File: src/rtl/uart_tx_store_ctrl.sv
// Store controller: diverts core stores at UART_ADDR into a byte FIFO drained by a
// valid/ready UART port, stalling the PC while the FIFO is full (bounded by STALL_MAX).
module uart_tx_store_ctrl #(
  parameter int unsigned DEPTH     = 8,
  parameter logic [31:0] UART_ADDR = 32'h0000_0100,
  parameter int unsigned STALL_MAX = 1024
) (
  input  logic                     clk,
  input  logic                     areset,
  input  logic                     mem_we,
  input  logic [31:0]              mem_addr,
  input  logic [7:0]               mem_wdata,
  output logic                     dmem_we,
  output logic                     pc_load,
  output logic [7:0]               tx_data,
  output logic                     tx_valid,
  input  logic                     tx_ready,
  output logic [$clog2(DEPTH):0]   fifo_count,
  output logic                     overflow
);

  localparam int unsigned AW = $clog2(DEPTH);
  localparam int unsigned CW = $clog2(STALL_MAX + 1);
  localparam logic [AW:0]   FULL_CNT = (AW + 1)'(DEPTH);
  localparam logic [CW-1:0] CNT_MAX  = CW'(STALL_MAX);

  localparam logic [0:0] S_IDLE  = 1'b0;
  localparam logic [0:0] S_STALL = 1'b1;

  logic [0:0]    state_q, state_d;
  logic [AW-1:0] wr_ptr_q, wr_ptr_d;
  logic [AW-1:0] rd_ptr_q, rd_ptr_d;
  logic [AW:0]   count_q, count_d;
  logic [CW-1:0] stall_cnt_q, stall_cnt_d;
  logic          overflow_q, overflow_d;
  logic [7:0]    mem_q [DEPTH];
  logic [7:0]    mem_d [DEPTH];

  logic hit, full, pop, push, drop;

  always_comb begin
    hit      = mem_we && (mem_addr == UART_ADDR);
    dmem_we  = mem_we & ~hit;
    full     = (count_q == FULL_CNT);
    tx_valid = (count_q != '0);
    pop      = tx_valid & tx_ready;
    tx_data  = mem_q[rd_ptr_q];

    state_d     = state_q;
    stall_cnt_d = stall_cnt_q;
    overflow_d  = overflow_q;
    pc_load     = 1'b1;
    drop        = 1'b0;

    case (state_q)
      S_IDLE: begin
        if (hit && full && !pop) begin
          pc_load     = 1'b0;
          state_d     = S_STALL;
          stall_cnt_d = CW'(1);
        end
      end
      S_STALL: begin
        // Every exit (released, dropped, or store withdrawn) returns to IDLE with PC running.
        state_d     = S_IDLE;
        stall_cnt_d = '0;
        if (hit && full && !pop) begin
          if (stall_cnt_q == CNT_MAX) begin
            drop       = 1'b1;
            overflow_d = 1'b1;
          end else begin
            pc_load     = 1'b0;
            state_d     = S_STALL;
            stall_cnt_d = stall_cnt_q + 1'b1;
          end
        end
      end
      default: state_d = S_IDLE;
    endcase

    push = hit & (~full | pop) & ~drop;

    wr_ptr_d = push ? wr_ptr_q + 1'b1 : wr_ptr_q;
    rd_ptr_d = pop  ? rd_ptr_q + 1'b1 : rd_ptr_q;

    case ({push, pop})
      2'b10:   count_d = count_q + 1'b1;
      2'b01:   count_d = count_q - 1'b1;
      default: count_d = count_q;
    endcase

    // At full with push+pop, wr_ptr == rd_ptr: the old head is read out this cycle
    // and the slot is rewritten as the new tail on the same edge.
    mem_d = mem_q;
    if (push) mem_d[wr_ptr_q] = mem_wdata;
  end

  always_ff @(posedge clk or negedge areset) begin
    if (!areset) begin
      state_q     <= S_IDLE;
      wr_ptr_q    <= '0;
      rd_ptr_q    <= '0;
      count_q     <= '0;
      stall_cnt_q <= '0;
      overflow_q  <= 1'b0;
    end else begin
      state_q     <= state_d;
      wr_ptr_q    <= wr_ptr_d;
      rd_ptr_q    <= rd_ptr_d;
      count_q     <= count_d;
      stall_cnt_q <= stall_cnt_d;
      overflow_q  <= overflow_d;
    end
  end

  always_ff @(posedge clk) begin
    mem_q <= mem_d;
  end

  assign fifo_count = count_q;
  assign overflow   = overflow_q;

endmodule

File: config.mk
export PLATFORM = asap7
export DESIGN_NAME = uart_tx_store_ctrl
export DESIGN_NICKNAME = d
export VERILOG_FILES = /design/src/rtl/uart_tx_store_ctrl.sv
export SDC_FILE = /design/constraint.sdc
export NUM_CORES = 1
export LEC_CHECK = 0
export BUFFER_PORTS_ARGS = -buffer_cell BUFx2_ASAP7_75t_R
export CORE_AREA = 1.5 1.5 11.9 14.1
export CORNER = WC
export CTS_CLUSTER_SIZE = 25
export DETAILED_ROUTE_END_ITERATION = 12
export DIE_AREA = 0 0 13.4 15.6
export GPL_ROUTABILITY_DRIVEN = 1
export HOLD_SLACK_MARGIN = 3.0
export PLACE_DENSITY = 0.76
export SLEW_MARGIN = 20
export SYNTH_ARGS = -nofsm -noshare
export SYNTH_HDL_FRONTEND = slang
export SYNTH_SLANG_ARGS = --single-unit
export TNS_END_PERCENT = 100
File: constraint.sdc
# times in ps, capacitances in fF
create_clock -name clk -period 670 [get_ports clk]
set_input_delay 33.5 -clock clk [delete_from_list [all_inputs] [get_ports clk]]
set_output_delay 33.5 -clock clk [all_outputs]
set_load 2 [all_outputs]
==> metrics.txt, run 1 <==
# TYPE chip_impl_metric gauge
chip_impl_metric{name="start_util",unit="%"} 53.58
chip_impl_metric{name="ys_seq_elements",unit=""} 87
chip_impl_info{name="synth_top_cells_by_area",value="DFFHQNx1_ASAP7_75t_R (27%), DFFASRHQNx1_ASAP7_75t_R (13%), AO21x1_ASAP7_75t_R (12%)"} 1
chip_impl_info{name="tritoncts_clock_tree",value="done"} 1
chip_impl_metric{name="final.period_utilization",unit="%"} 85.63
chip_impl_metric{name="whs",unit="ps"} 11.75
chip_impl_metric{name="drt-total-wl",unit="mm"} 1.420
chip_impl_metric{name="detail_route.first_pass.iterations",unit=""} 4
chip_impl_metric{name="setup_viol_count_final",unit=""} 0
chip_impl_metric{name="placement_rows",unit=""} 46
chip_impl_info{name="worst_setup_path_start_kind",value="flop"} 1
chip_impl_metric{name="grt_start_max_net_pins",unit=""} 45
chip_impl_metric{name="ys_seq_area_share",unit="%"} 39.69
chip_impl_metric{name="m4_length",unit="µm"} 132
chip_impl_metric{name="antennaDiodeCount",unit=""} 0
chip_impl_metric{name="routabilityCongestion",unit=""} 0.5572
chip_impl_metric{name="worst_hold_path.num_cells",unit=""} 3
chip_impl_metric{name="drt-m2-wl",unit="µm"} 508
chip_impl_metric{name="globalRouteOverflowTotal",unit=""} 0
chip_impl_metric{name="vias_per_cell",unit=""} 6.878
chip_impl_metric{name="post-cts-setup-buffers",unit=""} 0
chip_impl_metric{name="htreeDepth",unit=""} 3
chip_impl_metric{name="postRouteAntennaNets",unit=""} 0
chip_impl_metric{name="count_of_cell_types_in_the_netlist",unit=""} 32
chip_impl_metric{name="peakVddDrop",unit="mV"} 3.248
chip_impl_metric{name="grt_pass1_wl",unit="mm"} 2.269
chip_impl_metric{name="drtIter0Drc",unit=""} 152
chip_impl_metric{name="remaining_routing_drc_violations",unit=""} 0
chip_impl_metric{name="required_time_of_the_critical_path",unit="ps"} 737
chip_impl_metric{name="routedWlPerCell",unit="µm"} 1.932
chip_impl_metric{name="intPower",unit="mW"} 0.2259
chip_impl_metric{name="fin_nets",unit=""} 683
chip_impl_info{name="min_delay_worst_endpoint",value="mem_q[32]"} 1
chip_impl_metric{name="post_cts_hold_buffer_count",unit=""} 11
chip_impl_metric{name="mappedNetlistArea",unit="µm²"} 68.99
chip_impl_metric{name="final.min_clock_period",unit="ps"} 573.7
chip_impl_metric{name="register_area",unit="µm²"} 27.38
chip_impl_metric{name="combinationalPowerShare",unit="%"} 37.5
chip_impl_metric{name="final.setup.tns",unit="ps"} 0
chip_impl_info{name="crit_path_end_kind",value="flop"} 1
chip_impl_metric{name="timing_worst_slew_pin_value",unit="ps"} 191.2
chip_impl_metric{name="clock_path_buffers",unit=""} 2
chip_impl_info{name="synth_top_area_cell",value="DFFHQNx1_ASAP7_75t_R"} 1
chip_impl_metric{name="multi_input_comb_area",unit="µm²"} 35.36
chip_impl_metric{name="cts_bufs_inserted",unit=""} 9
chip_impl_info{name="timing_worst_setup_path_type",value="flop to flop"} 1
chip_impl_metric{name="sequential_share_of_power",unit="%"} 36.4
chip_impl_metric{name="path_clk_slew",unit="ps"} 43
chip_impl_metric{name="post_layout_nonfiller_instances",unit=""} 735
chip_impl_info{name="critical_path.reg2reg.endpoint",value="fifo_count[2]"} 1
chip_impl_metric{name="final-hold-violation-count",unit=""} 0
chip_impl_metric{name="post-route-util",unit="%"} 60.72
chip_impl_metric{name="synthesis.instances",unit=""} 557
chip_impl_metric{name="dr_total_vias",unit=""} 5055
chip_impl_metric{name="floorplan.io_pins",unit=""} 60
chip_impl_metric{name="floorplan.die.height",unit="µm"} 15.60
chip_impl_metric{name="final-max-slew-violation-count",unit=""} 0
chip_impl_metric{name="areaGrowthSynthToFinish",unit="%"} 13.33
chip_impl_metric{name="maxCapViolCount",unit=""} 0
chip_impl_info{name="rsz_0062_raised_after_global_routing",value="false"} 1
chip_impl_metric{name="p_per_area",unit="nW/µm²"} 4406
chip_impl_metric{name="finalWorstSetupSlack",unit="ps"} 96.30
chip_impl_metric{name="wl_m3",unit="µm"} 754
chip_impl_metric{name="cts_resized",unit=""} 0
chip_impl_info{name="layout_commonest_cell",value="AO21x1_ASAP7_75t_R"} 1
chip_impl_metric{name="post-synth-top-area-fraction",unit="%"} 27.05
chip_impl_metric{name="hpwl",unit="mm"} 1.056
chip_impl_metric{name="fillers",unit=""} 720
chip_impl_info{name="synth-main-ff-cell",value="DFFHQNx1_ASAP7_75t_R"} 1
chip_impl_info{name="layout_common_cells",value="AO21x1_ASAP7_75t_R (94), INVx1_ASAP7_75t_R (92), OA21x2_ASAP7_75t_R (73)"} 1
chip_impl_metric{name="biggest_fanout_along_the_worst_timing_path",unit=""} 6
chip_impl_info{name="critical_path.reg2reg.startpoint",value="fifo_count[0]"} 1
chip_impl_metric{name="postSynthAreaPerCell",unit="µm²"} 0.1239
chip_impl_info{name="outcome",value="finished clean"} 1
chip_impl_info{name="clock-root-buffer",value="BUFx4_ASAP7_75t_R"} 1
chip_impl_metric{name="tritoncts_num_sinks",unit=""} 87
chip_impl_metric{name="cellLeakagePower",unit="nW"} 979.0
chip_impl_metric{name="total_routing_usage_gr",unit="%"} 8.326
chip_impl_metric{name="worst_slew_margin_rel",unit="%"} 40.24
chip_impl_metric{name="clock_latency",unit="ps"} 96
chip_impl_metric{name="p_sw",unit="mW"} 0.1177
chip_impl_metric{name="synth-async-reset-ratio",unit="%"} 26.44
chip_impl_metric{name="worst_reg2reg_path_depth",unit=""} 9
chip_impl_metric{name="fmax",unit="MHz"} 1743
chip_impl_info{name="hold_path_class",value="primary input to flop"} 1
chip_impl_metric{name="horiz_die_dim",unit="µm"} 13.40
chip_impl_metric{name="grt_pass1_vias",unit=""} 4878
chip_impl_metric{name="detailedPlace.worstSlack",unit="ps"} 96.29
chip_impl_metric{name="regToRegSetupSlack",unit="ps"} 96
chip_impl_metric{name="floorplan.core_area",unit="µm²"} 128.8
chip_impl_metric{name="setup_clock_skew_after_layout",unit="ps"} 7.459
chip_impl_metric{name="power.switching_fraction",unit="%"} 34.16
chip_impl_metric{name="proportion_of_layout_cells_with_a_drive_suffix_above_1",unit="%"} 35.77
chip_impl_info{name="min-delay-start",value="mem_wdata[0]"} 1
chip_impl_metric{name="pwr-share-clk",unit="%"} 26.2
chip_impl_metric{name="dpl_cells",unit=""} 708
chip_impl_metric{name="ys.warnings.count",unit=""} 1
chip_impl_metric{name="full_die_area",unit="µm²"} 209.0
chip_impl_metric{name="worst-endpoint-arrival",unit="ps"} 640
chip_impl_metric{name="numPortBuffers",unit=""} 59
-- routing by layer --
metal	part of all wire [%]	global-route usage (%)
M2	36	17.06
M3	53	18.27
M4	9.3	2.778
M5	1.8	2.018
M6	0	0
M7	0	0
-- critical path, stage by stage, from the launching register on --
cell,delay [ps]
DFFASRHQNx1_ASAP7_75t_R,133
AND4x1_ASAP7_75t_R,92
NOR2x1_ASAP7_75t_R,48
AND2x2_ASAP7_75t_R,45
FAx1_ASAP7_75t_R,44
INVx1_ASAP7_75t_R,26
OA221x2_ASAP7_75t_R,42
AND5x1_ASAP7_75t_R,40
AO31x2_ASAP7_75t_R,31
XNOR2x2_ASAP7_75t_R,41
-- cell usage after synthesis (2+ instances only) --
cell type,n
NOR2x1_ASAP7_75t_R,25
AND3x1_ASAP7_75t_R,10
AND2x2_ASAP7_75t_R,13
DFFHQNx1_ASAP7_75t_R,64
AND5x1_ASAP7_75t_R,4
BUFx2_ASAP7_75t_R,22
OR5x2_ASAP7_75t_R,2
OAI21x1_ASAP7_75t_R,2
NOR3x1_ASAP7_75t_R,3
AOI21x1_ASAP7_75t_R,3
AND4x1_ASAP7_75t_R,6
AO21x1_ASAP7_75t_R,94
OAI22x1_ASAP7_75t_R,3
OA21x2_ASAP7_75t_R,73
OR2x2_ASAP7_75t_R,6
AND5x2_ASAP7_75t_R,2
BUFx6f_ASAP7_75t_R,4
XNOR2x2_ASAP7_75t_R,8
OA211x2_ASAP7_75t_R,32
NAND2x1_ASAP7_75t_R,35
DFFASRHQNx1_ASAP7_75t_R,23
INVx1_ASAP7_75t_R,92
OR3x1_ASAP7_75t_R,14
OR4x1_ASAP7_75t_R,9
-- worst max path at each step --
stage | slack, ps | end | startpoint
after floorplan | 128 | fifo_count[2] | fifo_count[0]
after global placement | 104 | fifo_count[2] | mem_addr[6]
after detailed placement | 96 | fifo_count[2] | mem_addr[6]
after CTS | 97 | fifo_count[2] | fifo_count[0]
after global routing | 79 | fifo_count[2] | fifo_count[0]
final | 96 | fifo_count[2] | fifo_count[0]
-- power by group through the flow --
stage               clock network, mW  logic [mW]  registers, mW
detailed placement                  0       0.129          0.130
global route                   0.0946       0.136          0.126
finish                         0.0901       0.129          0.125
floorplan                           0       0.102          0.128
CTS                            0.0905       0.130          0.125
global placement                    0       0.128          0.130
-- state kept, by name, indices dropped and copies added, names as in the netlist --
name and cells:
stall_cnt_q 11, rd_ptr_q 3, overflow 1, mem_q 64
wr_ptr_q 3, fifo_count 4, state_q 1
-- area by class of cell --
cell class                 count  share of cell area [%]
inverter                      92                   5.146
tap                           92                   3.431
clock inverter                 5                  0.5594
sequential                    87                   35.02
timing repair buffer          74                   7.048
clock buffer                  11                   2.293
multi-input combinational    351                   45.22
tie                           23                   1.287
-- stage by stage --
| stage | instance area, µm² | total power, mW |
|---|---|---|
| 2_1_floorplan | 69.95 | 0.2293 |
| 3_3_place_gp | 75.16 | 0.2576 |
| 3_5_place_dp | 75.16 | 0.2592 |
| 4_1_cts | 78.19 | 0.3460 |
| 5_1_grt | 78.19 | 0.3566 |
| 6_report | 78.19 | 0.3445 |
-- kinds of logic after synthesis --
kind of cell             synth area share (%)
other                                 0.06340
adder cells (fa/ha/maj)                0.2959
AND/OR/NAND/NOR                         18.64
AO/OA/AOI/OAI                           30.45
flip-flops                              39.69
XOR/XNOR                                1.860
buffers and inverters                   9.003
(Power assumes the default switching activity.)
==> inputs of run 2 (changes only) <==
clock period = 530 ps   (was 670 ps; I/O delays follow)
==> run 2 against run 1 <==
Setup slack worse by 79 ps. Critical path depth decreased by 4. Die area did not move. Flip-flop and latch count unchanged. Wire length is 1.5% higher. Core utilization up 0.93 points. Critical path type is now flop to output pin. Largest power group unchanged. Highest routed layer unchanged.
==> metrics.txt, run 2 (synthesized netlist as in run 1, its figures left out) <==
# TYPE chip_impl_metric gauge
chip_impl_metric{name="placed_cell_area",unit="µm²"} 76.27
chip_impl_metric{name="hpwl",unit="mm"} 1.073
chip_impl_metric{name="floorplan.io_pins",unit=""} 60
chip_impl_info{name="largest-register",value="mem_q"} 1
chip_impl_metric{name="horiz_die_dim",unit="µm"} 13.40
chip_impl_metric{name="worst_slew_margin_rel",unit="%"} 47.88
chip_impl_metric{name="drt-m2-wl",unit="µm"} 520
chip_impl_info{name="layout_common_cells",value="AO21x1_ASAP7_75t_R (94), INVx1_ASAP7_75t_R (92), BUFx2_ASAP7_75t_R (88)"} 1
chip_impl_metric{name="final.period_utilization",unit="%"} 96.67
chip_impl_info{name="layout_commonest_cell",value="AO21x1_ASAP7_75t_R"} 1
chip_impl_metric{name="final-max-slew-violation-count",unit=""} 0
chip_impl_metric{name="full_die_area",unit="µm²"} 209.0
chip_impl_metric{name="dpl_cells",unit=""} 722
chip_impl_metric{name="dr_total_vias",unit=""} 5225
chip_impl_metric{name="required_time_of_the_critical_path",unit="ps"} 503
chip_impl_metric{name="floorplan.core_area",unit="µm²"} 128.8
chip_impl_metric{name="tritoncts_num_sinks",unit=""} 87
chip_impl_metric{name="vias_per_cell",unit=""} 6.948
chip_impl_metric{name="grt_pass1_wl",unit="mm"} 2.336
chip_impl_metric{name="drtIter0Drc",unit=""} 100
chip_impl_metric{name="total_routing_usage_gr",unit="%"} 8.420
chip_impl_metric{name="postRouteAntennaNets",unit=""} 0
chip_impl_metric{name="path_clk_slew",unit="ps"} 39
chip_impl_metric{name="biggest_fanout_along_the_worst_timing_path",unit=""} 36
chip_impl_metric{name="final-hold-violation-count",unit=""} 0
chip_impl_info{name="timing.critical_path.cells",value="BUFx4f > OA211x2 > OR3x1 > OA21x2 > BUFx2"} 1
chip_impl_info{name="cp_slowest_cell",value="DFFASRHQNx1_ASAP7_75t_R"} 1
chip_impl_metric{name="wl_m3",unit="µm"} 761
chip_impl_metric{name="post-route-util",unit="%"} 61.65
chip_impl_metric{name="htreeDepth",unit=""} 3
chip_impl_metric{name="p_per_area",unit="nW/µm²"} 5484
chip_impl_info{name="rsz_0062_raised_after_global_routing",value="false"} 1
chip_impl_metric{name="register_area",unit="µm²"} 27.38
chip_impl_metric{name="routabilityCongestion",unit=""} 0.5362
chip_impl_metric{name="start_util",unit="%"} 53.58
chip_impl_metric{name="whs",unit="ps"} 8.524
chip_impl_metric{name="drt-total-wl",unit="mm"} 1.442
chip_impl_metric{name="antennaDiodeCount",unit=""} 0
chip_impl_metric{name="detailedPlace.worstSlack",unit="ps"} -8.365
chip_impl_metric{name="post_layout_nonfiller_instances",unit=""} 752
chip_impl_info{name="outcome",value="finished clean"} 1
chip_impl_metric{name="worst-endpoint-arrival",unit="ps"} 486
chip_impl_metric{name="detail_route.first_pass.iterations",unit=""} 3
chip_impl_metric{name="crit_path_max_incr_delay",unit="ps"} 109
chip_impl_metric{name="peakVddDrop",unit="mV"} 3.429
chip_impl_metric{name="setup_clock_skew_after_layout",unit="ps"} 7.111
chip_impl_info{name="crit_path_end_kind",value="output pin"} 1
chip_impl_metric{name="fmax",unit="MHz"} 1952
chip_impl_metric{name="remaining_routing_drc_violations",unit=""} 0
chip_impl_metric{name="cellLeakagePower",unit="nW"} 996.4
chip_impl_metric{name="clock_path_buffers",unit=""} 2
chip_impl_info{name="timing_worst_setup_path_type",value="flop to output pin"} 1
chip_impl_metric{name="timing_worst_slew_pin_value",unit="ps"} 166.8
chip_impl_metric{name="m4_length",unit="µm"} 135
chip_impl_metric{name="finalWorstSetupSlack",unit="ps"} 17.63
chip_impl_metric{name="number_of_flip_flops_under_the_largest_register_name",unit=""} 64
chip_impl_metric{name="maxCapViolCount",unit=""} 0
chip_impl_info{name="hold_path_class",value="primary input to flop"} 1
chip_impl_metric{name="finalInstanceArea",unit="µm²"} 79.39
chip_impl_metric{name="placement_rows",unit=""} 46
chip_impl_info{name="worst_setup_path_start_kind",value="flop"} 1
chip_impl_metric{name="grt_start_max_net_pins",unit=""} 37
chip_impl_metric{name="routedWlPerCell",unit="µm"} 1.918
chip_impl_metric{name="final.min_clock_period",unit="ps"} 512.4
chip_impl_metric{name="multi_input_comb_area",unit="µm²"} 35.43
chip_impl_metric{name="proportion_of_layout_cells_with_a_drive_suffix_above_1",unit="%"} 37.73
chip_impl_info{name="clock-root-buffer",value="BUFx4_ASAP7_75t_R"} 1
chip_impl_metric{name="numPortBuffers",unit=""} 59
chip_impl_metric{name="fillers",unit=""} 682
chip_impl_metric{name="setup_viol_count_final",unit=""} 0
chip_impl_metric{name="clock_latency",unit="ps"} 93
chip_impl_info{name="tritoncts_clock_tree",value="done"} 1
chip_impl_metric{name="globalRouteOverflowTotal",unit=""} 0
chip_impl_metric{name="fin_nets",unit=""} 701
chip_impl_metric{name="cts_bufs_inserted",unit=""} 9
chip_impl_metric{name="areaGrowthSynthToFinish",unit="%"} 15.07
chip_impl_metric{name="floorplan.die.height",unit="µm"} 15.60
chip_impl_metric{name="grt_pass1_vias",unit=""} 5048
[run 2: changes by cell type in the layout (fill, tap and decap cells not counted), moves of 2 or more]
cell                previous run  this run
BUFx2_ASAP7_75t_R             70        88
BUFx4f_ASAP7_75t_R             0         4
INVx3_ASAP7_75t_R              3         1
BUFx3_ASAP7_75t_R              3         1
[run 2: path summary, 6_finish.rpt]
path	from	to	slack, ps	depth (start not counted)
worst min register to register	overflow	overflow	99	2
worst max-delay path	rd_ptr_q[1]	tx_data[4]	18	5
max in group asynchronous	areset	stall_cnt_q[9]	462	4
worst min-delay path	mem_wdata[7]	mem_q[55]	9	3
min in group asynchronous	areset	fifo_count[3]	21	4
worst max register to register	fifo_count[1]	mem_q[53]	27	7
[run 2: layer usage]
metal / global-route usage, % / vias to the layer above / share of wire [%]
M5: 1.883 / 0 / 1.7
M3: 18.52 / 273 / 53
M4: 2.664 / 23 / 9.4
M6: 0 / 0 / 0
M2: 17.45 / 2866 / 36
M7: 0 / - / 0
M1: - / 2063 / -
[run 2: final cells by class]
class	count	share of cell area [%]
multi-input cells	351	44.63
clock buffers	14	2.406
flip-flops and latches	87	34.49
clock inverters	1	0.09183
inverters	92	5.069
tie cells	23	1.267
well taps	92	3.379
repair buffers	92	8.669
[run 2: stage by stage]
step	setup TNS (ps)	power [mW]
3_5_place_dp	-8.365	0.3326
5_1_grt	0	0.4487
3_3_place_gp	-5.026	0.3305
2_1_floorplan	0	0.2902
6_report	0	0.4353
4_1_cts	0	0.4336
[run 2: critical path: cells and delay by family, from the launching register on]
family | cells | cell delay, ps
buffers and inverters | 2 | 100
flip-flops | 1 | 109
AND/OR/NAND/NOR | 1 | 52
AO/OA/AOI/OAI | 2 | 115
[run 2: repair_timing]
item,in CTS,in global routing
endpoints found under the setup margin,5,5
endpoints found under the hold margin,87,0
hold buffers,11,0
setup buffers,2,2
gates resized for setup,0,2
[run 2: power breakdown]
part	leakage [nW]	total (mW)	switching, mW	internal (mW)
clock network	35.7	0.104	0.0500	0.0535
registers	208	0.153	0.00444	0.148
logic	752	0.179	0.0912	0.0870
total	996	0.435	0.146	0.289
==> inputs of run 3 (changes only) <==
CORE_AREA = 1 1 11.4 13.6   (was 1.5 1.5 11.9 14.1)
DIE_AREA = 0 0 12.4 14.6   (was 0 0 13.4 15.6)
==> run 3 against run 2 <==
Setup slack gained 10 ps. Critical path type is now flop to flop. Wire length fell by 3.5%. Critical endpoint is now wr_ptr_q[2]. Combinational power decreased by 3%. Register-to-register slack hardly changed. Critical path depth rose by 2. Final cell count fell by 0.13%. Flip-flop and latch count is the same. Power fell by 0.63%. Maximum frequency rose by 2.1%. Core utilization decreased by 0.12 points. Clock power hardly changed. First-iteration DRC count fell by 5.0%.
==> metrics.txt, run 3 (synthesized netlist as in run 1, its figures left out) <==
# TYPE chip_impl_metric gauge
chip_impl_metric{name="remaining_routing_drc_violations",unit=""} 0
chip_impl_metric{name="sequential_share_of_power",unit="%"} 35.7
chip_impl_metric{name="vias_per_cell",unit=""} 6.850
chip_impl_metric{name="fin_nets",unit=""} 699
chip_impl_metric{name="p_sw",unit="mW"} 0.1438
chip_impl_info{name="timing_worst_setup_path_type",value="flop to flop"} 1
chip_impl_metric{name="cts_bufs_inserted",unit=""} 9
chip_impl_metric{name="biggest_fanout_along_the_worst_timing_path",unit=""} 38
chip_impl_metric{name="regToRegSetupSlack",unit="ps"} 28
chip_impl_metric{name="worst-endpoint-arrival",unit="ps"} 568
chip_impl_metric{name="htreeDepth",unit=""} 3
chip_impl_metric{name="areaGrowthSynthToFinish",unit="%"} 14.83
chip_impl_info{name="tritoncts_clock_tree",value="done"} 1
chip_impl_metric{name="maxCapViolCount",unit=""} 0
chip_impl_metric{name="tritoncts_num_sinks",unit=""} 87
chip_impl_info{name="crit_start",value="fifo_count[2]"} 1
chip_impl_metric{name="dpl_cells",unit=""} 721
chip_impl_info{name="largest-register",value="mem_q"} 1
chip_impl_metric{name="peakVddDrop",unit="mV"} 3.413
chip_impl_metric{name="register_area",unit="µm²"} 27.38
chip_impl_metric{name="post_layout_nonfiller_instances",unit=""} 751
chip_impl_info{name="crit_path_end_kind",value="flop"} 1
chip_impl_metric{name="total_routing_usage_gr",unit="%"} 9.583
chip_impl_metric{name="p_per_area",unit="nW/µm²"} 5460
chip_impl_metric{name="globalRouteOverflowTotal",unit=""} 0
chip_impl_metric{name="timing_worst_slew_pin_value",unit="ps"} 164.0
chip_impl_metric{name="floorplan.die.height",unit="µm"} 14.60
chip_impl_info{name="critical_path.reg2reg.endpoint",value="wr_ptr_q[2]"} 1
chip_impl_metric{name="path_clk_slew",unit="ps"} 41
chip_impl_metric{name="floorplan.core_area",unit="µm²"} 128.8
chip_impl_metric{name="postRouteAntennaNets",unit=""} 0
chip_impl_info{name="hold_path_class",value="primary input to flop"} 1
chip_impl_metric{name="final.period_utilization",unit="%"} 94.71
chip_impl_metric{name="pwr-share-clk",unit="%"} 24.3
chip_impl_metric{name="start_util",unit="%"} 53.58
chip_impl_metric{name="final.min_clock_period",unit="ps"} 501.9
chip_impl_metric{name="drt-total-wl",unit="mm"} 1.392
chip_impl_metric{name="required_time_of_the_critical_path",unit="ps"} 596
chip_impl_metric{name="grt_pass1_vias",unit=""} 4907
chip_impl_metric{name="proportion_of_layout_cells_with_a_drive_suffix_above_1",unit="%"} 37.63
chip_impl_info{name="outcome",value="finished clean"} 1
chip_impl_metric{name="routabilityCongestion",unit=""} 0.5509
chip_impl_metric{name="setup_clock_skew_after_layout",unit="ps"} 6.965
chip_impl_metric{name="power.switching_fraction",unit="%"} 33.24
chip_impl_metric{name="fmax",unit="MHz"} 1992
chip_impl_metric{name="antennaDiodeCount",unit=""} 0
chip_impl_metric{name="fillers",unit=""} 689
chip_impl_metric{name="multi_input_comb_area",unit="µm²"} 35.43
chip_impl_info{name="rsz_0062_raised_after_global_routing",value="false"} 1
chip_impl_metric{name="post-route-util",unit="%"} 61.53
chip_impl_metric{name="worst_reg2reg_path_depth",unit=""} 7
chip_impl_metric{name="grt_start_max_net_pins",unit=""} 39
chip_impl_metric{name="detail_route.first_pass.iterations",unit=""} 4
chip_impl_info{name="critical_path.reg2reg.startpoint",value="fifo_count[2]"} 1
chip_impl_metric{name="floorplan.io_pins",unit=""} 60
chip_impl_info{name="clock-root-buffer",value="BUFx4_ASAP7_75t_R"} 1
chip_impl_metric{name="setup_viol_count_final",unit=""} 0
chip_impl_metric{name="clock_path_buffers",unit=""} 2
chip_impl_metric{name="number_of_flip_flops_under_the_largest_register_name",unit=""} 64
chip_impl_metric{name="routedWlPerCell",unit="µm"} 1.854
chip_impl_metric{name="placement_rows",unit=""} 46
chip_impl_metric{name="clock_latency",unit="ps"} 93
chip_impl_metric{name="full_die_area",unit="µm²"} 181.0
chip_impl_metric{name="hpwl",unit="mm"} 1.044
chip_impl_info{name="layout_common_cells",value="AO21x1_ASAP7_75t_R (94), INVx1_ASAP7_75t_R (92), BUFx2_ASAP7_75t_R (87)"} 1
chip_impl_metric{name="horiz_die_dim",unit="µm"} 12.40
chip_impl_metric{name="final-max-slew-violation-count",unit=""} 0
chip_impl_metric{name="numPortBuffers",unit=""} 59
chip_impl_metric{name="drtIter0Drc",unit=""} 95
chip_impl_info{name="setup.worst_path.end",value="wr_ptr_q[2]"} 1
chip_impl_metric{name="intPower",unit="mW"} 0.2878
chip_impl_metric{name="cellLeakagePower",unit="nW"} 993.4
chip_impl_metric{name="dr_total_vias",unit=""} 5144
chip_impl_metric{name="combinationalPowerShare",unit="%"} 40.0
chip_impl_info{name="layout_commonest_cell",value="AO21x1_ASAP7_75t_R"} 1
chip_impl_info{name="worst_setup_path_start_kind",value="flop"} 1
chip_impl_metric{name="final-hold-violation-count",unit=""} 0
chip_impl_metric{name="grt_pass1_wl",unit="mm"} 2.252
chip_impl_metric{name="worst_slew_margin_rel",unit="%"} 48.74
[run 3: worst max-delay path, stage by stage (launching register included)]
cell	delay, ps
DFFASRHQNx1_ASAP7_75t_R	102
BUFx2_ASAP7_75t_R	53
NAND3x2_ASAP7_75t_R	42
OR2x2_ASAP7_75t_R	50
AND5x2_ASAP7_75t_R	63
BUFx5_ASAP7_75t_R	64
AND2x2_ASAP7_75t_R	54
XNOR2x2_ASAP7_75t_R	36
[run 3: area by class of cell]
type / count / area share, %
inverters: 92 / 5.079
clock inverters: 1 / 0.09201
repair buffers: 90 / 8.428
multi-input cells: 351 / 44.72
well taps: 92 / 3.386
clock buffers: 15 / 2.466
flip-flops and latches: 87 / 34.56
tie cells: 23 / 1.270
[run 3: per-stage QoR]
step	setup TNS (ps)	setup slack, ps	hold WS, ps	cell area, µm²	power (mW)
after floorplan	0	2.092	-1.748	70.03	0.2902
after global placement	0	3.699	61.93	76.18	0.3301
after detailed placement	-3.653	-3.653	65.02	76.18	0.3315
after CTS	0	32.58	5.135	79.08	0.4334
after global routing	0	16.09	3.131	79.23	0.4467
final	0	28.06	8.122	79.23	0.4326
[run 3: power by group through the flow]
stage | Combinational, mW | Clock [mW] | Sequential, mW
after floorplan | 0.129 | 0 | 0.161
after global placement | 0.169 | 0 | 0.161
after detailed placement | 0.170 | 0 | 0.161
after CTS | 0.173 | 0.105 | 0.154
after global routing | 0.182 | 0.110 | 0.155
final | 0.173 | 0.105 | 0.154
[run 3: repair_timing]
action / 4_1_cts / 5_1_grt
endpoints found under the setup margin: 2 / 0
setup buffers: 1 / 0
hold endpoints to repair: 87 / 5
gates resized for setup: 0 / 0
hold buffers: 11 / 2
[run 3: worst min path at each step]
stage	slack, ps	startpoint	to	cells past startpoint
after detailed placement	65	areset	fifo_count[3]	1
final	8	mem_wdata[3]	mem_q[19]	3
after floorplan	-2	areset	fifo_count[0]	0
after CTS	5	mem_wdata[5]	mem_q[61]	3
after global placement	62	areset	fifo_count[3]	1
after global routing	3	mem_wdata[0]	mem_q[0]	3
[run 3: layer usage]
| metal | routed length [µm] | track usage, % |
|---|---|---|
| M5 | 28 | 2.542 |
| M7 | 0 | 0 |
| M2 | 488 | 19.83 |
| M4 | 131 | 2.865 |
| M3 | 743 | 21.05 |
| M6 | 0 | 0 |
